==> config.mk <==
export PLATFORM = ihp-sg13g2
export DESIGN_NAME = led_blinker_array_flat
export DESIGN_NICKNAME = d
export VERILOG_FILES = /design/src/rtl/led_blinker_array_if.sv /design/src/rtl/led_blinker_array.sv /design/src/flat_wrapper.sv
export SDC_FILE = /design/constraint.sdc
export NUM_CORES = 1
export LEC_CHECK = 0
export ABC_CLOCK_PERIOD_IN_PS = 7950
export CAP_MARGIN = 20
export CORE_MARGIN = 20
export CORE_UTILIZATION = 30
export DETAILED_ROUTE_END_ITERATION = 10
export DONT_BUFFER_PORTS = 1
export HOLD_SLACK_MARGIN = 0.02
export REMOVE_ABC_BUFFERS = 1
export SKIP_CTS_REPAIR_TIMING = 1
export SLEW_MARGIN = 20
export SYNTH_ARGS = -nofsm -noshare
export SYNTH_HDL_FRONTEND = slang
export SYNTH_SLANG_ARGS = --single-unit
==> constraint.sdc <==
create_clock -name clk_i -period 7.95 [get_ports clk_i]
set_clock_uncertainty 0.1 [all_clocks]
set_input_delay 1.1925 -clock clk_i [delete_from_list [all_inputs] [get_ports clk_i]]
set_output_delay 1.1925 -clock clk_i [all_outputs]
set_load 0.01 [all_outputs]
==> src/rtl/led_blinker_array_if.sv <==
// Configuration write port and LED status bundle for led_blinker_array.
// The control logic sits on the master side and the blinker on the slave side.
interface led_blinker_array_if #(
    parameter int unsigned NUM_CH = 4,
    parameter int unsigned CNT_W  = 8
);
    localparam int unsigned CH_W = (NUM_CH > 1) ? $clog2(NUM_CH) : 1;

    logic              enable;
    logic              cfg_we;
    logic [CH_W-1:0]   cfg_ch;
    logic [1:0]        cfg_mode;
    logic [CNT_W-1:0]  cfg_interval;
    logic [CNT_W-1:0]  cfg_on_len;
    logic [NUM_CH-1:0] led;
    logic [NUM_CH-1:0] wrap;
    logic [NUM_CH-1:0] active;

    modport master (
        output enable,
        output cfg_we,
        output cfg_ch,
        output cfg_mode,
        output cfg_interval,
        output cfg_on_len,
        input  led,
        input  wrap,
        input  active
    );

    modport slave (
        input  enable,
        input  cfg_we,
        input  cfg_ch,
        input  cfg_mode,
        input  cfg_interval,
        input  cfg_on_len,
        output led,
        output wrap,
        output active
    );
endinterface

==> src/rtl/led_blinker_array.sv <==
// Multi-channel LED pattern generator: shared prescaled tick and LFSR, per-channel
// off / periodic / one-shot / pseudo-random-interval sequencing with registered outputs.
module led_blinker_array #(
    parameter int unsigned NUM_CH    = 4,
    parameter int unsigned CNT_W     = 8,
    parameter int unsigned PRESCALE  = 1,
    parameter logic [15:0] LFSR_SEED = 16'hACE1
) (
    input  logic               clk_i,
    input  logic               rstbtn_i,
    led_blinker_array_if.slave bus_io
);
    localparam int unsigned      CH_W     = (NUM_CH > 1) ? $clog2(NUM_CH) : 1;
    localparam int unsigned      PRE_W    = (PRESCALE > 1) ? $clog2(PRESCALE) : 1;
    localparam logic [PRE_W-1:0] PRE_LAST = PRE_W'(PRESCALE - 1);
    localparam logic [CNT_W-1:0] CNT_ONE  = CNT_W'(1);

    typedef enum logic [1:0] {
        ModeOff      = 2'b00,
        ModePeriodic = 2'b01,
        ModeOneShot  = 2'b10,
        ModeRandom   = 2'b11
    } mode_e;

    logic [PRE_W-1:0]  pre_q;
    logic              tick;
    logic [15:0]       lfsr_q;
    logic [15:0]       lfsr_d;
    logic [CNT_W-1:0]  rnd_ivl;
    mode_e             req_mode;
    mode_e             wr_mode;
    logic              wr_led;
    logic [NUM_CH-1:0] led_vec;
    logic [NUM_CH-1:0] wrap_vec;
    logic [NUM_CH-1:0] active_vec;

    assign tick = bus_io.enable && (pre_q == PRE_LAST);

    always_ff @(posedge clk_i or posedge rstbtn_i) begin
        if (rstbtn_i) begin
            pre_q <= '0;
        end else if (bus_io.enable) begin
            pre_q <= tick ? '0 : pre_q + 1'b1;
        end
    end

    // Galois LFSR free-runs every clock, independent of enable.
    assign lfsr_d  = {1'b0, lfsr_q[15:1]} ^ (lfsr_q[0] ? 16'hB400 : 16'h0000);
    assign rnd_ivl = lfsr_q[CNT_W-1:0] | CNT_ONE;

    always_ff @(posedge clk_i or posedge rstbtn_i) begin
        if (rstbtn_i) begin
            lfsr_q <= LFSR_SEED;
        end else begin
            lfsr_q <= lfsr_d;
        end
    end

    // Decode of the written configuration, shared by all channels.
    always_comb begin
        req_mode = mode_e'(bus_io.cfg_mode);
        wr_mode  = req_mode;
        if (req_mode == ModeOneShot && bus_io.cfg_on_len == '0) begin
            wr_mode = ModeOff;
        end
        wr_led = (req_mode != ModeOff) && (bus_io.cfg_on_len != '0) &&
                 ((bus_io.cfg_interval != '0) || (req_mode == ModeOneShot));
    end

    for (genvar gi = 0; gi < NUM_CH; gi++) begin : g_ch
        mode_e            mode_q;
        logic [CNT_W-1:0] interval_q;
        logic [CNT_W-1:0] on_len_q;
        logic [CNT_W-1:0] cnt_q;
        logic             led_q;
        logic             wrap_q;
        logic             sel;
        logic             per_end;
        logic [CNT_W-1:0] cnt_inc;
        logic [CNT_W-1:0] cnt_nx;

        assign sel = bus_io.cfg_we && (bus_io.cfg_ch == CH_W'(gi));

        always_comb begin
            cnt_inc = cnt_q + CNT_ONE;
            per_end = (cnt_q == interval_q - CNT_ONE);
            cnt_nx  = per_end ? '0 : cnt_inc;
        end

        // A write to this channel wins over a coincident tick.
        always_ff @(posedge clk_i or posedge rstbtn_i) begin
            if (rstbtn_i) begin
                mode_q     <= ModeOff;
                interval_q <= '0;
                on_len_q   <= '0;
                cnt_q      <= '0;
                led_q      <= 1'b0;
                wrap_q     <= 1'b0;
            end else if (sel) begin
                mode_q     <= wr_mode;
                interval_q <= bus_io.cfg_interval;
                on_len_q   <= bus_io.cfg_on_len;
                cnt_q      <= '0;
                led_q      <= wr_led;
                wrap_q     <= 1'b0;
            end else if (tick) begin
                unique case (mode_q)
                    ModeOff: begin
                        cnt_q  <= '0;
                        led_q  <= 1'b0;
                        wrap_q <= 1'b0;
                    end
                    ModePeriodic, ModeRandom: begin
                        if (interval_q == '0) begin
                            cnt_q  <= '0;
                            led_q  <= 1'b0;
                            wrap_q <= 1'b0;
                        end else begin
                            cnt_q  <= cnt_nx;
                            wrap_q <= per_end;
                            led_q  <= (cnt_nx < on_len_q);
                            if (mode_q == ModeRandom && per_end) begin
                                interval_q <= rnd_ivl;
                            end
                        end
                    end
                    ModeOneShot: begin
                        cnt_q <= cnt_inc;
                        if (cnt_inc == on_len_q) begin
                            mode_q <= ModeOff;
                            wrap_q <= 1'b1;
                            led_q  <= 1'b0;
                        end else begin
                            wrap_q <= 1'b0;
                            led_q  <= (cnt_inc < on_len_q);
                        end
                    end
                endcase
            end else begin
                wrap_q <= 1'b0;
            end
        end

        assign led_vec[gi]    = led_q;
        assign wrap_vec[gi]   = wrap_q;
        assign active_vec[gi] = (mode_q != ModeOff);
    end

    assign bus_io.led    = led_vec;
    assign bus_io.wrap   = wrap_vec;
    assign bus_io.active = active_vec;
endmodule

==> src/flat_wrapper.sv <==
// flat-port wrapper written by rule: the top's interface ports become plain ports
module led_blinker_array_flat 
#(
    parameter int unsigned NUM_CH    = 4,
    parameter int unsigned CNT_W     = 8,
    parameter int unsigned PRESCALE  = 1,
    parameter logic [15:0] LFSR_SEED = 16'hACE1
)
  (clk_i, rstbtn_i, bus_io_enable, bus_io_cfg_we, bus_io_cfg_ch, bus_io_cfg_mode, bus_io_cfg_interval, bus_io_cfg_on_len, bus_io_led, bus_io_wrap, bus_io_active);
  led_blinker_array_if #(.NUM_CH(NUM_CH), .CNT_W(CNT_W)) bus_io_i ();
  input  logic clk_i;
  input  logic rstbtn_i;
  input wire logic [$bits(bus_io_i.enable)-1:0] bus_io_enable;
  input wire logic [$bits(bus_io_i.cfg_we)-1:0] bus_io_cfg_we;
  input wire logic [$bits(bus_io_i.cfg_ch)-1:0] bus_io_cfg_ch;
  input wire logic [$bits(bus_io_i.cfg_mode)-1:0] bus_io_cfg_mode;
  input wire logic [$bits(bus_io_i.cfg_interval)-1:0] bus_io_cfg_interval;
  input wire logic [$bits(bus_io_i.cfg_on_len)-1:0] bus_io_cfg_on_len;
  output wire logic [$bits(bus_io_i.led)-1:0] bus_io_led;
  output wire logic [$bits(bus_io_i.wrap)-1:0] bus_io_wrap;
  output wire logic [$bits(bus_io_i.active)-1:0] bus_io_active;
  assign bus_io_i.enable = bus_io_enable;
  assign bus_io_i.cfg_we = bus_io_cfg_we;
  assign bus_io_i.cfg_ch = bus_io_cfg_ch;
  assign bus_io_i.cfg_mode = bus_io_cfg_mode;
  assign bus_io_i.cfg_interval = bus_io_cfg_interval;
  assign bus_io_i.cfg_on_len = bus_io_cfg_on_len;
  assign bus_io_led = bus_io_i.led;
  assign bus_io_wrap = bus_io_i.wrap;
  assign bus_io_active = bus_io_i.active;
  led_blinker_array #(.NUM_CH(NUM_CH), .CNT_W(CNT_W), .PRESCALE(PRESCALE), .LFSR_SEED(LFSR_SEED)) u_core (.clk_i(clk_i), .rstbtn_i(rstbtn_i), .bus_io(bus_io_i));
endmodule
==> results of run 1 <==
logic make-up after synthesis:
| logic type | share of synthesized area |
|---|---|
| flops | 0.395 |
| compound gates | 0.175 |
| buf+inv | 0.0753 |
| mux | 0.0567 |
| simple gates | 0.252 |
| xor+xnor | 0.0454 |
stage by stage:
| step | utilization | cell area [um^2] | hold slack, ps | total power, mW | std cells |
|---|---|---|---|---|---|
| after CTS | 0.327 | 17100 | 100 | 2.14 | 1140 |
| final | 0.327 | 17100 | 96.3 | 2.14 | 1140 |
| after detailed placement | 0.298 | 15600 | 87.4 | 1.30 | 1090 |
| after floorplan | - | 15100 | 83.6 | 1.23 | 1018 |
| after global routing | 0.327 | 17100 | 109 | 2.22 | 1140 |
| after global placement | 0.298 | 15600 | 85.0 | 1.29 | 1090 |
worst max path at each step:
stage          cells past startpoint  slack [ps]                      end
2_1_floorplan                      1        4240  u_core.g_ch[0].cnt_q[0]
5_1_grt                            8        5370  u_core.g_ch[3].cnt_q[7]
3_3_place_gp                       9        5160  u_core.g_ch[3].cnt_q[5]
3_5_place_dp                       9        5110  u_core.g_ch[3].cnt_q[6]
6_report                           8        5460  u_core.g_ch[3].cnt_q[4]
4_1_cts                            8        5500  u_core.g_ch[3].cnt_q[7]
sequential cells by signal (all words and copies together), names as in the netlist:
| register | count |
|---|---|
| u_core.g_ch.interval_q | 32 |
| u_core.g_ch.cnt_q | 32 |
| u_core.g_ch.wrap_q | 4 |
| u_core.g_ch.mode_q | 8 |
| u_core.g_ch.on_len_q | 32 |
| u_core.lfsr_q | 16 |
| u_core.g_ch.led_q | 4 |
| u_core.pre_q | 1 |
power breakdown:
group / switching (mW) / total, mW / internal [mW]
sequential: 0.0651 / 1.03 / 0.960
combinational: 0.153 / 0.273 / 0.120
clock: 0.247 / 0.845 / 0.596
layout by cell type (no fill, tap or decap), types with 5 or more instances in the layout:
cell      Yosys  final
or2_1        19     19
nor4_1       17     17
a21o_1       24     24
nor2b_1      39     39
xor2_1       20     20
nor4_2        5      5
a21oi_1      73     73
and2_1       30     30
nand3_1      27     27
nand2b_1     27     27
and3_1        5      5
buf_16        1     16
a221oi_1     16     16
xnor2_1      30     30
inv_1        49     50
buf_1        79     72
buf_8         1     33
dfrbpq_1    129    129
nor3_1       39     39
nand3b_1      6      6
mux2_1       50     50
o21ai_1     144    144
nor2_1      104    104
nand4_1      24     24
or4_1         5      5
nand2_1      98     98
a22oi_1      25     25
area by class of cell:
class                           instances  share of cell area
Multi-Input combinational cell        840               0.496
Sequential cell                       129               0.370
Clock buffer                           49              0.0880
Timing Repair Buffer                   72              0.0306
Inverter                               49              0.0156
Clock inverter                          1            0.000319
critical path: cells and delay by family:
| kind | cells | cell delay, ps |
|---|---|---|
| AO/OA/AOI/OAI | 2 | 240 |
| buffers and inverters | 3 | 610 |
| AND/OR/NAND/NOR | 3 | 600 |
per-layer routing:
metal	track usage	wire, um
Metal3	0.0948	14600
Metal5	0	20
Metal4	0.000767	1210
Metal2	0.150	17400
==> metrics.yaml, run 1 <==
cts:
  clock-sinks: 129
  clk_path_buf_depth: 3
  path_clk_slew_ps: 30
  clk_latency_ps: 370
  numCtsBuffers: 49
  cts_htree_levels: 5
  cts_root_buf: "buf_8"
  cts_tree: "built"
flow_run:
  drv_cap: 0
min_path:
  hold_path_end: "u_core.lfsr_q[8]"
  hold_class: "flip-flop to flip-flop"
  min_from: "u_core.lfsr_q[9]"
  hold_path_depth: 0
route:
  ant_nets: 0
  first_pass_iters: 4
  wl_per_cell_um: 29.1
  vias_per_cell: 6.95
  drt_iter0_drc: 564
  routed_wl_um: 33100
  via_count: 7923
  drc_errors: 0
timing:
  hold_viol: 0
  finalSetupViolCount: 0
  fin_setup_tns_ps: 0
  min_period_over_period: 0.313
  final.setup.worst_slack_ps: 5460
  maxSlewHeadroom: 0.847
  max_freq_ghz: 0.402
  slew_violations: 0
  rsz0062_at_grt: "no"
  drv_fanout: 1
  timing.final.crit_period_ps: 2490
  worst_pin_slew_ps: 383
synth:
  synth_commonest_cells: "144 x o21ai_1, 129 x dfrbpq_1, 104 x nor2_1"
  synthCells: 1131
  netlist_area_um2: 16000
  synth.distinct_cells: 34
  synthFlopType: "dfrbpq_1"
  yosys-top-cells-area: "dfrbpq_1 40%, o21ai_1 8.2%, mux2_1 5.7%, nor2_1 4.7%, nand2_1 4.4%"
  yosys_warnings: 1
  yosysMostFrequentCell: "o21ai_1"
  synth_seq_area_share: 0.395
  synth-seq-cells: 129
  synth_top_cell_by_area: "dfrbpq_1"
  netlist.area_leader.share: 0.395
  syn_avg_cell_area_um2: 14.1
cells_and_area:
  syn_to_final_growth_pct: 6.84
  regArea_um2: 6320
  antenna_cells: 0
  drive_gt1_frac: 0.0518
  multi_input_area_um2: 8470
  final_nets: 1165
  fillCellCount: 3412
floorplan:
  tap_cells: 0
  ioPinCount: 36
  fp-row-count: 60
  die_area_um2: 73400
  initial_core_util: 0.306
  core_um2: 52300
  die_w_um: 271
  die_height_um: 271
worst_setup_path:
  critPathArrivalTime_ps: 2640
  end_kind: "flip-flop"
  startpoint_type: "primary input"
  crit_chain: "nor2b_1, buf_1, buf_1, nand2_1, nand2b_1, buf_1, o21ai_1, a21o_1"
  r2r_start: "u_core.g_ch[3].cnt_q[0]"
  r2r-end: "u_core.g_ch[3].led_q"
  crit_slowest_cell: "nor2b_1"
  worstRegToRegCells: 11
  crit_required_ps: 8110
  r2r_setup_slack_ps: 5650
  cpPeakStageDelay_ps: 310
  cp_common_cell: "buf_1"
  critical_path_class: "primary input to flip-flop"
  path_max_fanout: 8
  crit_start: "bus_io_enable"
power_and_ir_drop:
  peakVddDrop_mv: 2.34
  power_leakage_nw: 2290
  pwr_density_cell_nw_per_um2: 125
placement:
  place_congestion: 0.469
  hpwl_um: 25200
  placement.io_buffers: 0
  dpl_worst_slack_ps: 5110
run_status:
  status: "finished, violations left"
  violations: "max-fanout violations"
global_routing:
  track_usage: 0.0600
  grt_max_degree: 17
  antenna_found_initial: 0
  grt_pass1_vias: 7652
  grt_first_pass_wirelength_um: 51500
  grt-ovfl-total: 0
Power figures use the tool's default switching activity.
==> inputs of run 2 (changes only) <==
- ABC_AREA: unset -> 1
- ABC_CLOCK_PERIOD_IN_PS: 7950 -> 2400
- clock period: 7.95 -> 2.4 ns (I/O delays scaled with it)
==> run 2 against run 1 <==
Compared with the run above:
- synthesized cell count decreased by 9.2%
- sequential power rose to 3.3 times the previous value
- worst hold slack lost 51 ps
- critical path depth is 4 higher
- the run still ends with max-fanout violations unresolved
- non-clock buffer count is 7 lower
- critical path type is now flip-flop to flip-flop
- sequential share of layout area is 3.9 points higher
- clock power rose to 3.3 times the previous value
==> metrics.yaml, run 2 <==
synth:
  synth.distinct_cells: 31
  yosys-top-cells-area: "dfrbpq_1 45%, nand2_1 14%, o21ai_1 8.2%, xnor2_1 5.3%, inv_1 5.2%"
  synth-seq-cells: 129
  netlist_area_um2: 13900
  synth_top_cell_by_area: "dfrbpq_1"
  yosysMostFrequentCell: "nand2_1"
  synthCells: 1027
  synth_commonest_cells: "274 x nand2_1, 133 x inv_1, 129 x dfrbpq_1"
  syn_avg_cell_area_um2: 13.5
  synth_seq_area_share: 0.454
  yosys_warnings: 1
  synthFlopType: "dfrbpq_1"
  netlist.area_leader.share: 0.454
route:
  metal2Wirelength_um: 14300
  wl_per_cell_um: 24.9
  drt_iter0_drc: 266
  ant_nets: 0
  routed_wl_um: 27300
  via_count: 6604
  dr_wl_metal3_um: 12300
  first_pass_iters: 5
  route.metal4.wl_um: 761
  drc_errors: 0
  vias_per_cell: 6.03
global_routing:
  track_usage: 0.0553
  grt_max_degree: 17
  grt_pass1_vias: 6508
  antenna_found_initial: 0
  grt-ovfl-total: 0
  grt_first_pass_wirelength_um: 41900
timing:
  finalSetupViolCount: 0
  worst_pin_slew_ps: 538
  maxSlewHeadroom: 0.785
  timing.final.crit_period_ps: 2040
  min_period_over_period: 0.851
  rsz0062_at_grt: "no"
  slew_violations: 0
  hold_viol: 0
  drv_fanout: 1
  max_freq_ghz: 0.489
floorplan:
  ioPinCount: 36
  fp-row-count: 56
  tap_cells: 0
  initial_core_util: 0.306
  die_area_um2: 65200
  core_um2: 45500
  die_height_um: 255
  die_w_um: 255
worst_setup_path:
  startpoint_type: "flip-flop"
  worstRegToRegCells: 12
  end_kind: "flip-flop"
  path_max_fanout: 8
  crit_start: "u_core.g_ch[2].interval_q[0]"
  cp_common_cell: "nand3_1"
  critical_path_class: "flip-flop to flip-flop"
  critPathArrivalTime_ps: 2190
  crit_required_ps: 2540
  r2r_start: "u_core.g_ch[2].interval_q[0]"
  cpPeakStageDelay_ps: 340
  crit_slowest_cell: "o21ai_1"
  crit_chain: "nor2_2, nand3_1, nor2_2, nand3_1, nand2_1, nand3_1, nand2_2, nand3_1, o21ai_1, buf_1, buf_1, o21ai_1"
cts:
  cts_htree_levels: 5
  path_clk_slew_ps: 20
  cts_root_buf: "buf_8"
  clock-sinks: 129
  numCtsBuffers: 49
  clk_latency_ps: 370
  clk_path_buf_depth: 3
  cts_tree: "built"
cells_and_area:
  antenna_cells: 0
  reg_top3: "u_core.g_ch.cnt_q x32, u_core.g_ch.interval_q x32, u_core.g_ch.on_len_q x32"
  layout_commonest_cell: "nand2_1"
  final_nets: 1121
  stdcell_area_um2: 15400
  mostFrequentLayoutCells: "274 x nand2_1, 134 x inv_1, 129 x dfrbpq_1, 126 x o21ai_1, 79 x nor2_1"
  syn_to_final_growth_pct: 11.0
  drive_gt1_frac: 0.0776
  fillCellCount: 2987
  fin_util: 0.339
power_and_ir_drop:
  pwr_density_cell_nw_per_um2: 458
  power_leakage_nw: 1960
  p_comb_frac: 0.124
  swShare: 0.215
  peakVddDrop_mv: 8.07
  power_switching_mw: 1.52
  seqPwrFrac: 0.484
  p_clk_frac: 0.391
  intPower_mw: 5.55
min_path:
  hold_path_depth: 2
  hold_class: "primary input to flip-flop"
  min_from: "bus_io_cfg_interval[0]"
placement:
  place_congestion: 0.494
  placement.io_buffers: 0
  placed_cell_area_um2: 13800
  hpwl_um: 21000
run_status:
  violations: "max-fanout violations"
  status: "finished, violations left"
flow_run:
  drv_cap: 0
==> run 2: power by group through the flow <==
| stage | Sequential [mW] | Combinational (mW) | Clock, mW |
|---|---|---|---|
| floorplan | 3.40 | 0.668 | 0 |
| global placement | 3.44 | 0.837 | 0 |
| detailed placement | 3.45 | 0.854 | 0 |
| CTS | 3.43 | 0.862 | 2.79 |
| global route | 3.45 | 0.994 | 2.89 |
| finish | 3.43 | 0.878 | 2.77 |
==> run 2: cells by family after synthesis <==
| group | Yosys count | share of synthesized area |
|---|---|---|
| AND/OR/NAND/NOR | 477 | 0.274 |
| flip-flops | 129 | 0.454 |
| buffers and inverters | 182 | 0.0925 |
| XOR/XNOR | 56 | 0.0584 |
| AO/OA/AOI/OAI | 183 | 0.121 |
==> run 2: area by class of cell <==
type	count	area [um^2]	area share
flip-flops and latches	129	6320	0.409
multi-input cells	716	6300	0.408
clock buffers	49	1500	0.0974
inverters	136	749	0.0485
repair buffers	65	559	0.0362
clock inverters	1	5.44	0.000353
==> run 2: final timing paths <==
path	end	slack [ps]
setup / recovery	u_core.g_ch[2].interval_q[4]	360
hold / removal	u_core.g_ch[1].interval_q[0]	50
setup reg to reg	u_core.g_ch[2].interval_q[4]	360
hold reg to reg	u_core.lfsr_q[8]	90
max in group asynchronous	u_core.g_ch[1].cnt_q[1]	1300
min in group asynchronous	u_core.g_ch[3].cnt_q[0]	340
==> run 2: per-stage QoR <==
stage | worst slack [ps] | hold slack, ps | setup TNS (ps) | instances | total power [mW]
after floorplan | -474 | 83.6 | -61200 | 981 | 4.07
after global placement | 480 | 86.4 | 0 | 1037 | 4.28
after detailed placement | 402 | 84.2 | 0 | 1037 | 4.30
after CTS | 375 | -72.2 | 0 | 1087 | 7.08
after global routing | 128 | 42.3 | 0 | 1096 | 7.34
final | 357 | 45.2 | 0 | 1096 | 7.07
==> run 2: worst max-delay path, delay by kind of cell, from the launching register on <==
| kind | cells | cell delay, ps |
|---|---|---|
| AO/OA/AOI/OAI | 2 | 390 |
| buffers and inverters | 2 | 340 |
| flip-flops | 1 | 210 |
| AND/OR/NAND/NOR | 8 | 890 |
==> run 2: per-layer routing <==
layer	vias to the layer above	part of all wire	GRT usage
Metal1	3506	-	-
Metal2	2979	0.52	0.131
Metal3	117	0.45	0.0936
Metal4	2	0.028	0.000467
Metal5	-	0.0012	0
==> inputs of run 3 (changes only) <==
--- a/config.mk
+++ b/config.mk
@@ -7,5 +7,5 @@
 export LEC_CHECK = 0
 export ABC_AREA = 1
-export ABC_CLOCK_PERIOD_IN_PS = 2400
+export ABC_CLOCK_PERIOD_IN_PS = 1850
 export CAP_MARGIN = 20
 export CORE_MARGIN = 20
==> constraint.sdc (replaced) <==
create_clock -name clk_i -period 1.85 [get_ports clk_i]
set_clock_uncertainty 0.1 [all_clocks]
set_input_delay 0.0925 -clock clk_i [delete_from_list [all_inputs] [get_ports clk_i]]
set_output_delay 0.0925 -clock clk_i [all_outputs]
set_load 0.01 [all_outputs]
==> run 3 against run 2 <==
Compared with the run above:
- the run still ends with max-fanout violations unresolved
- worst hold slack worse by 10 ps
- critical path depth up 3
- combinational power up 40%
- first-iteration DRC count up 21%
- count of clock-buffer cells in the layout unchanged
- die area unchanged
- flip-flop and latch count unchanged
- cell area up 5.4%
- core utilization up 1.8 points
- cell count up 6.8%
- sequential share of layout area down 2.0 points
- largest power group unchanged
- highest routed layer is now Metal4
==> metrics.yaml, run 3 (synthesis results as in run 2) <==
cts:
  cts_htree_levels: 5
  path_clk_slew_ps: 20
  clk_latency_ps: 370
  clock-sinks: 129
  cts_root_buf: "buf_8"
  numCtsBuffers: 49
  cts_tree: "built"
  clk_path_buf_depth: 3
global_routing:
  grt_max_degree: 17
  track_usage: 0.0555
  antenna_found_initial: 1
  grt_first_pass_wirelength_um: 41800
  grt_pass1_vias: 6501
  grt-ovfl-total: 0
timing:
  rsz0062_at_grt: "yes"
  max_freq_ghz: 0.562
  hold_viol: 0
  maxSlewHeadroom: 0.784
  finalSetupViolCount: 0
  worst_pin_slew_ps: 541
  timing.final.crit_period_ps: 1780
  min_period_over_period: 0.962
  drv_fanout: 1
  slew_violations: 0
cells_and_area:
  layout_commonest_cell: "nand2_1"
  syn_to_final_growth_pct: 17.0
  final_nets: 1189
  fin_cells: 1171
  stdcell_area_um2: 16300
  mostFrequentLayoutCells: "268 x nand2_1, 131 x inv_1, 126 x o21ai_1, 122 x dfrbpq_1, 93 x buf_1"
  drive_gt1_frac: 0.102
  reg_top3: "u_core.g_ch.cnt_q x32, u_core.g_ch.interval_q x32, u_core.g_ch.on_len_q x32"
flow_run:
  drv_cap: 0
worst_setup_path:
  critical_path_class: "flip-flop to flip-flop"
  startpoint_type: "flip-flop"
  end_kind: "flip-flop"
  critPathArrivalTime_ps: 1920
  path_max_fanout: 5
  crit_required_ps: 1990
placement:
  placement.io_buffers: 0
  place_congestion: 0.496
  dp.cells: 1052
  placed_cell_area_um2: 13900
  hpwl_um: 20900
floorplan:
  fp-row-count: 56
  die_area_um2: 65200
  die_w_um: 255
  core_um2: 45500
  tap_cells: 0
  die_height_um: 255
  initial_core_util: 0.306
  ioPinCount: 36
route:
  first_pass_iters: 4
  drc_errors: 0
  ant_nets: 0
  routed_wl_um: 28300
  wl_per_cell_um: 24.2
  vias_per_cell: 5.86
  drt_iter0_drc: 322
  via_count: 6866
run_status:
  status: "finished, violations left"
  violations: "max-fanout violations"
min_path:
  hold_class: "primary input to flip-flop"
power_and_ir_drop:
  pwr_density_cell_nw_per_um2: 569
  power_leakage_nw: 1920
  peakVddDrop_mv: 12.3
-- run 3: path summary, 6_finish.rpt --
path	from	endpoint	slack (ps)	cells after the start
min	bus_io_enable	u_core.g_ch[0].mode_q[0]	30	5
max	u_core.g_ch[3].interval_q[0]	u_core.g_ch[3].interval_q[3]	70	15
min in group asynchronous	rstbtn_i	u_core.g_ch[3].cnt_q[4]	290	2
max reg2reg	u_core.g_ch[3].interval_q[0]	u_core.g_ch[3].interval_q[3]	70	15
min reg2reg	u_core.lfsr_q[9]	u_core.lfsr_q[8]	100	0
max in group asynchronous	rstbtn_i	u_core.g_ch[2].cnt_q[7]	800	4
-- run 3: layer usage --
layer / up-vias / GRT usage / routed length (um) / part of all wire
Metal5: - / 0 / 0 / 0
Metal4: 0 / 0 / 626 / 0.022
Metal2: 3103 / 0.130 / 14900 / 0.53
Metal1: 3641 / - / - / -
Metal3: 122 / 0.0951 / 12700 / 0.45
-- run 3: where the power goes --
group / switching [mW] / total, mW / internal (mW)
Combinational: 0.733 / 1.23 / 0.493
Clock: 1.03 / 3.59 / 2.56
Sequential: 0.238 / 4.45 / 4.21
-- run 3: cell type report --
type / instances / area (um^2)
Fill cell: 2945 / 29200
Sequential cell: 129 / 6330
Antenna cell: 7 / 38.1
Inverter: 136 / 755
Multi-Input combinational cell: 716 / 6360
Timing Repair Buffer: 133 / 1280
Clock inverter: 1 / 5.44
Clock buffer: 49 / 1500
-- run 3: critical path, stage by stage (launching register included) --
cell	delay, ps
dfrbpq_2	200
nor2_2	70
nand3_1	170
nor2_2	110
buf_1	90
xnor2_1	100
xnor2_1	120
nand2_1	80
nor2_2	70
nand2_2	70
nor2_2	70
nand3_1	90
nand2_2	80
buf_1	120
nand2_1	70
o21ai_1	40
-- run 3: per-stage QoR --
| stage | hold WS [ps] | worst slack (ps) | utilization | power [mW] | setup TNS (ps) |
|---|---|---|---|---|---|
| 3_5_place_dp | 59.9 | 67.2 | 0.306 | 5.59 | 0 |
| 5_1_grt | 42.5 | -74.2 | 0.358 | 9.64 | -890 |
| 2_1_floorplan | 48.4 | -756 | - | 5.28 | -104700 |
| 6_report | 34.8 | 69.4 | 0.358 | 9.27 | 0 |
| 4_1_cts | -328 | 34.6 | 0.339 | 9.20 | 0 |
| 3_3_place_gp | 55.4 | 103 | 0.306 | 5.57 | 0 |
